--- src/rtl/uart_pkg.sv ---
// -----------------------------------------------------------------------------
// uart_pkg
// Shared definitions for the UART receiver (and the matching transmitter):
//   - rx_state_t : receiver FSM states
//   - PAR_EVEN / PAR_ODD : encodings of the PAR_TYPE input
//   - calc_parity() : parity bit for a data word, used on both ends of the link
// -----------------------------------------------------------------------------
package uart_pkg;

    typedef enum logic [2:0] {
        IDLE   = 3'd0,
        START  = 3'd1,
        DATA   = 3'd2,
        PARITY = 3'd3,
        STOP   = 3'd4
    } rx_state_t;

    localparam logic PAR_EVEN = 1'b0;
    localparam logic PAR_ODD  = 1'b1;

    // Widest word the parity helper accepts; callers zero-extend their data,
    // which leaves the XOR reduction unchanged.
    localparam int PAR_MAX_W = 64;

    // Even: parity = ^data. Odd: parity = ~^data.
    function automatic logic calc_parity(input logic [PAR_MAX_W-1:0] data,
                                         input logic                 par_type);
        return (^data) ^ par_type;
    endfunction

endpackage

--- src/rtl/uart_rx_sampler.sv ---
// -----------------------------------------------------------------------------
// uart_rx_sampler
// Per-bit oversampling counter and 3-sample majority vote.
//   i_clk         : oversampling clock
//   i_rst_n       : asynchronous active-low reset
//   i_active      : high while a frame is being received; low holds edge_cnt at 0
//   i_rx          : serial line (already synchronised)
//   i_presc       : clocks per bit, captured by the FSM at start detection
//   o_bit         : majority-voted value of the current bit (registered)
//   o_sample_done : one-cycle strobe, high in the cycle after o_bit is updated
//   o_bit_end     : high while edge_cnt = P-1 (last clock of the bit)
// -----------------------------------------------------------------------------
module uart_rx_sampler #(
    parameter int PRESC_W = 6
) (
    input  logic               i_clk,
    input  logic               i_rst_n,
    input  logic               i_active,
    input  logic               i_rx,
    input  logic [PRESC_W-1:0] i_presc,
    output logic               o_bit,
    output logic               o_sample_done,
    output logic               o_bit_end
);

    localparam logic [PRESC_W-1:0] ONE = PRESC_W'(1);

    logic [PRESC_W-1:0] r_edge_cnt;
    logic               r_s1;
    logic               r_s2;
    logic               r_bit;
    logic               r_done;

    logic [PRESC_W-1:0] w_half;
    logic               w_vote;
    logic               w_bit_end;

    assign w_half    = i_presc >> 1;
    assign w_bit_end = i_active && (r_edge_cnt == (i_presc - ONE));
    // Third sample is the live line value at edge_cnt = P/2+1.
    assign w_vote    = (r_s1 & r_s2) | (r_s1 & i_rx) | (r_s2 & i_rx);

    always_ff @(posedge i_clk or negedge i_rst_n) begin
        if (!i_rst_n) begin
            r_edge_cnt <= '0;
            r_s1       <= 1'b1;
            r_s2       <= 1'b1;
            r_bit      <= 1'b1;
            r_done     <= 1'b0;
        end else if (!i_active) begin
            // The edge that detects a start bit is counted as edge_cnt 0,
            // so the counter must be sitting at 0 afterwards.
            r_edge_cnt <= '0;
            r_done     <= 1'b0;
        end else begin
            r_edge_cnt <= w_bit_end ? '0 : r_edge_cnt + ONE;
            r_done     <= 1'b0;
            if (r_edge_cnt == (w_half - ONE)) begin
                r_s1 <= i_rx;
            end
            if (r_edge_cnt == w_half) begin
                r_s2 <= i_rx;
            end
            if (r_edge_cnt == (w_half + ONE)) begin
                r_bit  <= w_vote;
                r_done <= 1'b1;
            end
        end
    end

    assign o_bit         = r_bit;
    assign o_sample_done = r_done;
    assign o_bit_end     = w_bit_end;

endmodule

--- src/rtl/uart_rx.sv ---
// -----------------------------------------------------------------------------
// uart_rx
// UART receiver: start bit, WIDTH data bits LSB first, optional parity, one
// stop bit. The line is oversampled PRESCALE times per bit.
//   CLK        : oversampling clock
//   RST        : asynchronous active-low reset
//   RX_IN      : serial line, idle high, already synchronised
//   PAR_EN     : frame carries a parity bit
//   PAR_TYPE   : 0 even, 1 odd
//   PRESCALE   : clocks per bit (8, 16 or 32)
//   P_DATA     : last correctly received word
//   DATA_VALID : one-cycle pulse when P_DATA is updated
//   PAR_ERR    : one-cycle pulse when a frame is dropped for bad parity
//   STP_ERR    : one-cycle pulse when a frame is dropped for a bad stop bit
// -----------------------------------------------------------------------------
module uart_rx
    import uart_pkg::*;
#(
    parameter int WIDTH   = 8,
    parameter int PRESC_W = 6
) (
    input  logic               CLK,
    input  logic               RST,
    input  logic               RX_IN,
    input  logic               PAR_EN,
    input  logic               PAR_TYPE,
    input  logic [PRESC_W-1:0] PRESCALE,
    output logic [WIDTH-1:0]   P_DATA,
    output logic               DATA_VALID,
    output logic               PAR_ERR,
    output logic               STP_ERR
);

    localparam int             BCW      = (WIDTH > 1) ? $clog2(WIDTH) : 1;
    localparam logic [BCW-1:0] LAST_BIT = BCW'(WIDTH - 1);

    rx_state_t          r_state;
    rx_state_t          w_state_next;

    logic [BCW-1:0]     r_bit_cnt;
    logic [WIDTH-1:0]   r_shift;
    logic [WIDTH-1:0]   r_data;
    logic               r_par_en;
    logic               r_par_type;
    logic [PRESC_W-1:0] r_presc;
    logic               r_par_fail;
    logic               r_stop_bad;
    logic               r_valid;
    logic               r_par_err;
    logic               r_stp_err;

    logic               w_bit;
    logic               w_done;
    logic               w_bit_end;
    logic               w_active;
    logic               w_start_det;
    logic               w_valid_next;
    logic               w_par_err_next;
    logic               w_stp_err_next;

    assign w_active = (r_state != IDLE);

    uart_rx_sampler #(
        .PRESC_W (PRESC_W)
    ) u_sampler (
        .i_clk         (CLK),
        .i_rst_n       (RST),
        .i_active      (w_active),
        .i_rx          (RX_IN),
        .i_presc       (r_presc),
        .o_bit         (w_bit),
        .o_sample_done (w_done),
        .o_bit_end     (w_bit_end)
    );

    // Next state, start detection and end-of-frame result pulses.
    always_comb begin
        w_state_next   = r_state;
        w_start_det    = 1'b0;
        w_valid_next   = 1'b0;
        w_par_err_next = 1'b0;
        w_stp_err_next = 1'b0;

        case (r_state)
            IDLE: begin
                if (!RX_IN) begin
                    w_state_next = START;
                    w_start_det  = 1'b1;
                end
            end
            START: begin
                if (w_done && w_bit) begin
                    w_state_next = IDLE;    // start bit was a glitch
                end else if (w_bit_end) begin
                    w_state_next = DATA;
                end
            end
            DATA: begin
                if (w_bit_end && (r_bit_cnt == LAST_BIT)) begin
                    w_state_next = r_par_en ? PARITY : STOP;
                end
            end
            PARITY: begin
                if (w_bit_end) begin
                    w_state_next = STOP;
                end
            end
            STOP: begin
                if (w_bit_end) begin
                    w_stp_err_next = r_stop_bad;
                    w_par_err_next = !r_stop_bad && r_par_fail;
                    w_valid_next   = !r_stop_bad && !r_par_fail;
                    // A start bit already on the line at the last stop clock
                    // begins the next frame on this very edge.
                    if (!RX_IN) begin
                        w_state_next = START;
                        w_start_det  = 1'b1;
                    end else begin
                        w_state_next = IDLE;
                    end
                end
            end
            default: begin
                w_state_next = IDLE;
            end
        endcase
    end

    always_ff @(posedge CLK or negedge RST) begin
        if (!RST) begin
            r_state <= IDLE;
        end else begin
            r_state <= w_state_next;
        end
    end

    always_ff @(posedge CLK or negedge RST) begin
        if (!RST) begin
            r_bit_cnt  <= '0;
            r_shift    <= '0;
            r_data     <= '0;
            r_par_en   <= 1'b0;
            r_par_type <= PAR_EVEN;
            r_presc    <= '0;
            r_par_fail <= 1'b0;
            r_stop_bad <= 1'b0;
            r_valid    <= 1'b0;
            r_par_err  <= 1'b0;
            r_stp_err  <= 1'b0;
        end else begin
            r_valid   <= w_valid_next;
            r_par_err <= w_par_err_next;
            r_stp_err <= w_stp_err_next;
            if (w_valid_next) begin
                r_data <= r_shift;
            end

            // Frame configuration is frozen for the whole frame.
            if (w_start_det) begin
                r_par_en   <= PAR_EN;
                r_par_type <= PAR_TYPE;
                r_presc    <= PRESCALE;
                r_par_fail <= 1'b0;
                r_stop_bad <= 1'b0;
                r_bit_cnt  <= '0;
            end

            if ((r_state == DATA) && w_done) begin
                r_shift[r_bit_cnt] <= w_bit;
            end
            if ((r_state == DATA) && w_bit_end) begin
                r_bit_cnt <= (r_bit_cnt == LAST_BIT) ? '0 : r_bit_cnt + BCW'(1);
            end

            if ((r_state == PARITY) && w_done) begin
                r_par_fail <= (w_bit != calc_parity(PAR_MAX_W'(r_shift), r_par_type));
            end
            if ((r_state == STOP) && w_done) begin
                r_stop_bad <= !w_bit;
            end
        end
    end

    assign P_DATA     = r_data;
    assign DATA_VALID = r_valid;
    assign PAR_ERR    = r_par_err;
    assign STP_ERR    = r_stp_err;

endmodule

--- config.mk ---
export PLATFORM = ihp-sg13g2
export DESIGN_NAME = uart_rx
export DESIGN_NICKNAME = d
export VERILOG_FILES = /design/src/rtl/uart_pkg.sv /design/src/rtl/uart_rx_sampler.sv /design/src/rtl/uart_rx.sv
export SDC_FILE = /design/constraint.sdc
export NUM_CORES = 1
export LEC_CHECK = 0
export BUFFER_PORTS_ARGS = -buffer_cell sg13g2_buf_4
export CORE_MARGIN = 22
export CORE_UTILIZATION = 41
export CTS_BUF_LIST = sg13g2_buf_4
export CTS_CLUSTER_SIZE = 7
export DETAILED_ROUTE_END_ITERATION = 10
export PLACE_DENSITY = 0.61
export SLEW_MARGIN = 30
export SYNTH_ARGS = -nofsm -noshare
export SYNTH_HDL_FRONTEND = slang
export SYNTH_SLANG_ARGS = --single-unit
--- constraint.sdc ---
create_clock -name CLK -period 4.22 [get_ports CLK]
set_input_delay 0.844 -clock CLK [delete_from_list [all_inputs] [get_ports CLK]]
set_output_delay 0.844 -clock CLK [all_outputs]
set_load 0.1 [all_outputs]
==> results.cfg, run 1 <==
[synth]
synth_area_per_cell_sq_um = 18.08
yosys.area.top_type = dfrbpq_1
syn-num-nets = 256
ys_ff_latch = 45
synthFlopType = dfrbpq_1
ys_seq_area_frac = 0.4978
synthCells = 245
synthTopCellsByArea = dfrbpq_1 50%, mux2_1 12%, xnor2_1 6.2%
ys_warn_count = 1
ys_types = 28
syn_area_sq_mm = 0.004429
yosysTopAreaCellShare = 0.4978

[floorplan]
die-area_sq_mm = 0.02188
start_util = 0.4186
io_pins = 22
nWellTaps = 0
core-area_sq_mm = 0.01058
die_w_um = 147.9
die_h_um = 147.9
fp-row-count = 27

[timing]
worst_slew_pin_slew_ns = 0.5021
finalSetupTns_ns = 0
skew_ns = 0.005552
hold_viol = 0
fmax_mhz = 553.2
setup_violations = 0
rsz0062_at_grt = no
drv_fanout = 0
min_period_ns = 1.808
finalMaxSlewViolations = 0
relSlewSlack = 0.7997
fin_crit_sh = 0.4284

[global_routing]
antenna_found_initial = 0
gr-usage-metal3 = 0.08018
grt_pass1_wl_um = 11480
grt-busiest-layer = Metal2
track_usage = 0.04621
grt_pass1_vias = 1910
use_metal2 = 0.1077
grt_max_degree = 9
grt_overflow = 0
grtUsagemetal4 = 0

[detailed_routing]
wl_per_cell_um = 24.00
drt_first_iter_violations = 75
antenna_left = 0
wl_metal2_um = 3412
wirelength_um = 6792
num_vias = 1748
wl_metal4_um = 56
route.metal3.wl_um = 3323
viasPerCell = 6.177
drt_pass1_iterations = 4
drc = 0

[worst_setup_path]
cp.required_ns = 4.33
cp-end-kind = register
crit_arrival_ns = 1.91
criticalPathCategory = reg -> reg
critPathLaunchType = register
crit_fanout = 8

[finish]
final_cell_mix = 45 x dfrbpq_1, 30 x mux2_1, 30 x buf_4
layout-drive-gt1-share = 0.1166
area_growth_syn_to_layout_pct = 10.49
final_common_cell = dfrbpq_1
antenna_cells = 0
fin_nets = 293
fill_cells = 621
final_util = 0.4624

[clocking]
cts_setup_buffers = 0
holdBufCountCts = 0
cts-buffers-inserted = 9
post_cts_resized = 0
cts.clk_slew.worst_paths_ns = 0.04
clk_path_buf_depth = 2
htreeDepth = 3
cts_tree = built
cts.sinks = 45
cts-root-buf = buf_4
clkLatencyLatePin_ns = 0.22

[min_path]
min_path_type = reg -> reg

[power_and_ir_drop]
ir_drop_mv = 2.986
p_leak_nw = 378.4
power_density_mw_per_mm2 = 243.1

[flow_run]
cap_violations = 0

[placed_design]
portBuffers = 21
gp_congestion = 0.4649
dpl.hpwl_um = 5303

[outcome]
status = finished clean
cell type report:
type,instances,area (sq um),share of cell area
clock buffer,9,130.6,0.02670
clock inverter,3,16.33,0.003337
inverter,14,76.20,0.01557
multi-input combinational,176,2052,0.4194
sequential,45,2205,0.4505
timing repair buffer,36,413.7,0.08454
per-stage QoR:
stage	power, mW	setup WS, ns	cell area [sq um]	instances	hold slack [ns]
2_1_floorplan	0.9643	2.676	4429	245	0.2598
3_3_place_gp	1.025	2.411	4746	271	0.2741
3_5_place_dp	1.028	2.344	4746	271	0.2803
4_1_cts	1.197	2.410	4893	283	0.2924
5_1_grt	1.259	2.244	4893	283	0.3112
6_report	1.189	2.412	4893	283	0.2938
cells in the mapped netlist (5+ instances only):
master and count:
dfrbpq_1 45, inv_1 14, o21ai_1 9, nand3_1 11, and2_1 5, nand2_1 13, nor2b_1 10, nor2_1 19
nor3_1 16, a21oi_1 11, mux2_1 30, a21o_1 6, xnor2_1 19, xor2_1 6, buf_1 6
routing by layer:
layer,part of all wire,vias up
Metal2,0.50,777
Metal3,0.49,19
Metal1,-,952
Metal4,0.0082,0
Metal5,0,-
where the power goes:
group	internal [mW]	total, mW	switching, mW
combinational	0.148	0.311	0.163
sequential	0.666	0.711	0.0446
clock	0.0804	0.168	0.0868
total	0.895	1.19	0.294
registers in the layout, indices dropped and copies added (netlist names):
signal / flops
P_DATA: 8
r_shift: 8
r_presc: 6
u_sampler.r_edge_cnt: 6
r_bit_cnt: 3
r_state: 3
DATA_VALID: 1
PAR_ERR: 1
STP_ERR: 1
r_par_en: 1
r_par_fail: 1
r_par_type: 1
r_stop_bad: 1
u_sampler.o_bit: 1
u_sampler.o_sample_done: 1
u_sampler.r_s1: 1
u_sampler.r_s2: 1
worst max-delay path, cell delays in order, from the launching register on:
cell	delay (ns)
dfrbpq_1	0.19
buf_1	0.18
xor2_1	0.15
nor4_1	0.18
a21oi_1	0.06
or3_1	0.23
a21oi_1	0.26
buf_1	0.24
mux2_1	0.20
worst paths after layout:
| path | cells past startpoint | from | slack, ns | to |
|---|---|---|---|---|
| setup reg to reg | 8 | r_presc[3] | 2.41 | r_presc[5] |
| max in group asynchronous | 3 | RST | 2.89 | P_DATA[7] |
| hold / removal | 2 | u_sampler.r_s2 | 0.29 | u_sampler.r_s2 |
| min in group asynchronous | 1 | RST | 0.84 | r_shift[1] |
| setup / recovery | 8 | r_presc[3] | 2.41 | r_presc[5] |
| hold reg to reg | 2 | u_sampler.r_s2 | 0.29 | u_sampler.r_s2 |
cell families after synthesis:
family,after synthesis,share of synthesized area
muxes,30,0.1229
AOI/OAI and AO/OA,30,0.07045
buffers and inverters,24,0.03892
and+or+nand+nor,91,0.1880
DFF,45,0.4978
xor gates and xnor gates,25,0.08193
No activity file was read; power rests on OpenSTA's default activity.
==> run 2: changes to the inputs <==
--- a/config.mk
+++ b/config.mk
@@ -5,6 +5,7 @@
 export SDC_FILE = /design/constraint.sdc
 export NUM_CORES = 1
 export LEC_CHECK = 0
+export ABC_AREA = 1
 export BUFFER_PORTS_ARGS = -buffer_cell sg13g2_buf_4
 export CORE_MARGIN = 22
 export CORE_UTILIZATION = 41
==> constraint.sdc (replaced) <==
create_clock -name CLK -period 1.7 [get_ports CLK]
set_input_delay 0.34 -clock CLK [delete_from_list [all_inputs] [get_ports CLK]]
set_output_delay 0.34 -clock CLK [all_outputs]
set_load 0.1 [all_outputs]
==> run 2 against run 1 <==
Net effect:
- clock skew is 0.00068 ns higher
- total power is 56% higher
- via count is 13% higher
- sequential power is 94% higher
- sequential share of layout area is 0.18 points lower
- sequential cell count stayed put
- worst setup slack worse by 2.2 ns
- combinational power is 85% lower
- highest routed layer unchanged
==> results.cfg, run 2 <==
[synth]
yosys-top-cells-count = 75 x nand2_1, 45 x dfrbpq_1, 40 x inv_1
syn-num-nets = 319
synthTopCellsByArea = dfrbpq_1 50%, nand2_1 12%, o21ai_1 6.3%
ys_ff_latch = 45
yosysMostFrequentCell = nand2_1
ys_warn_count = 1
synth_area_per_cell_sq_um = 14.42
ys_seq_area_frac = 0.4963
yosys.area.top_type = dfrbpq_1
yosysTopAreaCellShare = 0.4963
synthCells = 308
synthFlopType = dfrbpq_1
ys_types = 23
syn_area_sq_mm = 0.004442

[finish]
layout-drive-gt1-share = 0.1117
instances_no_fill = 349
final_common_cell = nand2_1
final_util = 0.4643
fin_nets = 359
area_growth_syn_to_layout_pct = 10.62
antenna_cells = 0
final_cell_mix = 75 x nand2_1, 45 x dfrbpq_1, 43 x inv_1

[timing]
finalSetupTns_ns = 0
setup_slack_ns = 0.2563
relSlewSlack = 0.8974
setup_violations = 0
fmax_mhz = 692.6
rsz0062_at_grt = no
skew_ns = 0.006229
fin_crit_sh = 0.8493
hold_viol = 0
drv_fanout = 0
finalMaxSlewViolations = 0
min_period_ns = 1.444
worst_slew_pin_slew_ns = 0.2572

[floorplan]
core-area_sq_mm = 0.01058
nWellTaps = 0
start_util = 0.4198
die_h_um = 148.1
die_w_um = 148.1
die-area_sq_mm = 0.02193
io_pins = 22
fp-row-count = 27

[power_and_ir_drop]
p_total_mw = 1.861
ir_drop_mv = 5.087
p_leak_nw = 372.7
power_density_mw_per_mm2 = 378.7

[worst_setup_path]
cp.depth = 12
cp_slowest_stage_delay_ns = 0.25
critPathLaunchType = register
crit_family = simple AND/OR/NAND/NOR gates
cp.required_ns = 1.82
cpMaxStageDelayCell = dfrbpq_1
crit_arrival_ns = 1.56
crit_chain = nor2_2 > nand3_1 > buf_4 > o21ai_1 > nand2_1 > nand2_2 > nand2_2 > nand2_1 > nand2_2 > buf_1 > nand3_1 > nand2_1
reg2reg_from = r_presc[1]
crit_fanout = 8
r2r_cells = 12
path_buf_inv = 2
criticalPathCategory = reg -> reg
critPathLaunch = r_presc[1]
cp-end-kind = register

[placed_design]
gp_congestion = 0.4714
dp_cells = 336
dpl.hpwl_um = 5761
post-place-ws_ns = 0.2136
portBuffers = 21

[min_path]
hold_path_startpoint = PAR_TYPE
holdPathStages = 3
min_path_type = in -> reg

[detailed_routing]
num_vias = 1971
drt_first_iter_violations = 118
wl_per_cell_um = 20.85
antenna_left = 0
wirelength_um = 7277
drc = 0
viasPerCell = 5.648
drt_pass1_iterations = 4

[clocking]
post_cts_resized = 0
cts-root-buf = buf_4
htreeDepth = 3
cts.sinks = 45
cts-buffers-inserted = 9
cts_tree = built
cts.clk_slew.worst_paths_ns = 0.05
clkLatencyLatePin_ns = 0.23
clk_path_buf_depth = 2

[outcome]
status = finished clean

[global_routing]
grt_pass1_wl_um = 12510
antenna_found_initial = 0
grt_overflow = 0
grt_max_degree = 9
track_usage = 0.05097
grt_pass1_vias = 2081

[flow_run]
cap_violations = 0
-- run 2: cell types whose count changed after synthesis, sizes merged, moves of 9 or more --
cell / change
nand3: +13
nor2b: -9
inv: +27
mux2: -30
o21ai: +22
nand2: +66
-- run 2: layout make-up --
cell class | count | area [sq um]
Fill cell | 662 | 5668
Timing Repair Buffer | 35 | 415.5
Multi-Input combinational cell | 216 | 1918
Clock inverter | 3 | 16.33
Inverter | 41 | 228.6
Sequential cell | 45 | 2205
Clock buffer | 9 | 130.6
-- run 2: path summary, 6_finish.rpt --
| kind | slack, ns | endpoint |
|---|---|---|
| hold / removal | 0.28 | r_par_type |
| setup / recovery | 0.26 | r_bit_cnt[0] |
| hold reg to reg | 0.29 | P_DATA[7] |
| setup reg to reg | 0.26 | r_bit_cnt[0] |
| max in group asynchronous | 0.93 | P_DATA[6] |
| min in group asynchronous | 0.30 | r_bit_cnt[0] |
-- run 2: stage by stage --
step / hold WS (ns) / cell area, sq um
after floorplan: 0.2674 / 4442
after global placement: 0.2831 / 4752
after detailed placement: 0.2841 / 4752
after CTS: 0.2691 / 4899
after global routing: 0.2565 / 4913
final: 0.2831 / 4913
-- run 2: logic make-up (layout without fill, tap and decap cells) --
| group | count (synthesis) | count (layout) | share of synthesized area |
|---|---|---|---|
| compound gates | 46 | 46 | 0.09436 |
| xor+xnor | 21 | 21 | 0.06863 |
| buf+inv | 47 | 88 | 0.07190 |
| flops | 45 | 45 | 0.4963 |
| simple gates | 149 | 149 | 0.2688 |
-- run 2: worst reg2reg max path, stage by stage (launching register included) --
cell and delay [ns]:
dfrbpq_1 0.25, nor2_2 0.12, nand3_1 0.09, buf_4 0.10, o21ai_1 0.09, nand2_1 0.07
nand2_2 0.05, nand2_2 0.10, nand2_1 0.06, nand2_2 0.11, buf_1 0.17, nand3_1 0.07
nand2_1 0.05
-- run 2: layer usage --
metal	GRT usage	vias up	routed length, um	share of wire
Metal1	-	1101	-	-
Metal2	0.1175	858	3619	0.50
Metal3	0.08944	12	3602	0.49
Metal4	0	0	56	0.0077
Metal5	0	-	0	0
-- run 2: timing repair --
| item | in CTS | in global routing |
|---|---|---|
| setup buffers | 0 | 1 |
| setup endpoints to repair | 0 | 3 |
| hold buffers | 0 | 0 |
-- run 2: power breakdown --
| group | switching, mW | internal, mW |
|---|---|---|
| clock network | 0.233 | 0.200 |
| registers | 0.00244 | 1.38 |
| logic | 0.0266 | 0.0188 |
| total | 0.262 | 1.60 |
==> run 3: changes to the inputs <==
--- a/config.mk
+++ b/config.mk
@@ -5,14 +5,14 @@
 export SDC_FILE = /design/constraint.sdc
 export NUM_CORES = 1
 export LEC_CHECK = 0
-export ABC_AREA = 1
+export ABC_AREA = 0
 export BUFFER_PORTS_ARGS = -buffer_cell sg13g2_buf_4
 export CORE_MARGIN = 22
 export CORE_UTILIZATION = 41
 export CTS_BUF_LIST = sg13g2_buf_4
 export CTS_CLUSTER_SIZE = 7
 export DETAILED_ROUTE_END_ITERATION = 10
-export PLACE_DENSITY = 0.61
+export PLACE_DENSITY = 0.63
 export SLEW_MARGIN = 30
 export SYNTH_ARGS = -nofsm -noshare
 export SYNTH_HDL_FRONTEND = slang
==> constraint.sdc (replaced) <==
create_clock -name CLK -period 1.2 [get_ports CLK]
set_input_delay 0.24 -clock CLK [delete_from_list [all_inputs] [get_ports CLK]]
set_output_delay 0.24 -clock CLK [all_outputs]
set_load 0.1 [all_outputs]
==> run 3 against run 2 <==
Net effect:
- global-route usage hardly changed
- worst setup slack worse by 0.40 ns
- clock power is 45% higher
- design area rose by 9.5%
- the flow now finishes with violations (negative setup slack)
- fmax is 7.7% higher
- sequential share of layout area down 3.7 points
- wire length grew 3.7%
- count of clock-buffer cells in the layout did not move
- final cell count decreased by 6.6%
- via count fell by 2.4%
- total power is 140% higher
==> results.cfg, run 3 (synthesis results as in run 1) <==
[finish]
area_growth_syn_to_layout_pct = 21.47
fin_nets = 332
final_cell_mix = 40 x dfrbpq_1, 37 x buf_1, 32 x buf_4
fill_cells = 599
antenna_cells = 0
final_common_cell = dfrbpq_1
multi_input_area_sq_mm = 0.002154
regArea_sq_mm = 0.002214
layout-drive-gt1-share = 0.2209

[clocking]
holdBufCountCts = 0
cts.sinks = 45
clk_path_buf_depth = 2
cts.clk_slew.worst_paths_ns = 0.05
cts-buffers-inserted = 9
cts-root-buf = buf_4
cts_tree = built
htreeDepth = 3
clkLatencyLatePin_ns = 0.23

[timing]
skew_ns = 0.01191
relSlewSlack = 0.9097
min_period_ns = 1.340
setup_slack_ns = -0.1403
worst_slew_pin_slew_ns = 0.2265
rsz0062_at_grt = yes
hold_viol = 0
finalMaxSlewViolations = 0
fin_crit_sh = 1.117
setup_violations = 29
drv_fanout = 0
fmax_mhz = 746.1
finalSetupTns_ns = -3.137

[floorplan]
nWellTaps = 0
die-area_sq_mm = 0.02188
fp-row-count = 27
die_h_um = 147.9
io_pins = 22
start_util = 0.4186
die_w_um = 147.9
core-area_sq_mm = 0.01058

[detailed_routing]
drt_pass1_iterations = 4
wirelength_um = 7544
drt_first_iter_violations = 96
antenna_left = 0
route.metal3.wl_um = 3388
wl_metal2_um = 4008
num_vias = 1924
wl_per_cell_um = 23.14
wl_metal4_um = 148
viasPerCell = 5.902
drc = 0

[placed_design]
dpl.hpwl_um = 5836
gp_congestion = 0.4700
post-place-ws_ns = -0.2082
portBuffers = 21

[global_routing]
grt_pass1_vias = 2089
grt_overflow = 0
grt_pass1_wl_um = 12530
grt_max_degree = 9
antenna_found_initial = 0
track_usage = 0.05120

[worst_setup_path]
criticalPathCategory = reg -> reg
r2r_cells = 8
crit_arrival_ns = 1.45
reg2reg_from = r_presc[1]
rrSetupSlack_ns = -0.14
timing.rr.end = r_bit_cnt[0]
critPathLaunchType = register
cp.required_ns = 1.31
cp-end-kind = register
crit_fanout = 7

[outcome]
violations = negative setup slack
status = finished, violations left

[power_and_ir_drop]
p_switching_mw = 1.199
pwr-share-comb = 0.308
p_leak_nw = 355.0
power_density_mw_per_mm2 = 847.4
cell_internal_pwr_mw = 3.360
ir_drop_mv = 5.086
swShare = 0.2630
power_frac_clock = 0.138
p_seq_frac = 0.554
p_total_mw = 4.559

[min_path]
holdPathStages = 2
hold_path_startpoint = RX_IN
whs_endpoint = u_sampler.r_s2
min_path_type = in -> reg

[flow_run]
cap_violations = 0
run 3: changes by cell type in the layout (fill, tap and decap cells not counted), sizes merged, moves of 7 or more:
cell and change:
buf +40, inv -23, mux2 +30, nand2 -66, nand3 -13, nor2 -8, nor2b +9, nor3 +7
o21ai -22
run 3: routing by layer:
layer / up-vias / share of wire / GRT usage
Metal4: 0 / 0.020 / 0.001496
Metal3: 22 / 0.45 / 0.08099
Metal1: 1039 / - / -
Metal2: 863 / 0.53 / 0.1283
Metal5: - / 0 / 0
run 3: area by class of cell:
| type | count | area share |
|---|---|---|
| Clock buffer | 9 | 0.02428 |
| Clock inverter | 7 | 0.007083 |
| Inverter | 14 | 0.01417 |
| Multi-Input combinational cell | 176 | 0.4003 |
| Sequential cell | 45 | 0.4115 |
| Timing Repair Buffer | 75 | 0.1427 |
run 3: through the flow:
step / hold slack [ns] / utilization / cells / area [sq um]
2_1_floorplan: 0.2598 / - / 245 / 4467
3_3_place_gp: 0.2752 / 0.4787 / 305 / 5066
3_5_place_dp: 0.2823 / 0.4787 / 305 / 5066
4_1_cts: 0.1590 / 0.5022 / 325 / 5314
5_1_grt: 0.1333 / 0.5084 / 326 / 5380
6_report: 0.1571 / 0.5084 / 326 / 5380
run 3: worst max-delay path by stage:
stage,startpoint,to
5_1_grt,r_presc[1],r_state[0]
3_5_place_dp,r_presc[3],P_DATA[7]
6_report,r_presc[1],r_bit_cnt[0]
3_3_place_gp,r_presc[3],r_bit_cnt[1]
2_1_floorplan,r_presc[2],P_DATA[0]
4_1_cts,r_presc[3],P_DATA[5]
run 3: timing repair:
| item | CTS | global route |
|---|---|---|
| setup buffers | 5 | 1 |
| endpoints found under the setup margin | 36 | 41 |
| pin swaps | 8 | 5 |
| gates resized for setup | 12 | 10 |
run 3: power groups by stage:
stage,combinational [mW],sequential [mW],clock (mW)
after floorplan,0.989,2.46,0
after global placement,1.27,2.54,0
after detailed placement,1.29,2.54,0
after CTS,1.36,2.52,0.647
after global routing,1.53,2.55,0.718
final,1.40,2.53,0.628
run 3: worst max-delay path, cell delays in order (launching register included):
cell,delay (ns)
dfrbpq_2,0.20
nor4_2,0.18
xnor2_1,0.12
a221oi_1,0.08
or3_1,0.19
buf_2,0.11
buf_8,0.08
a21o_1,0.13
a21o_1,0.12
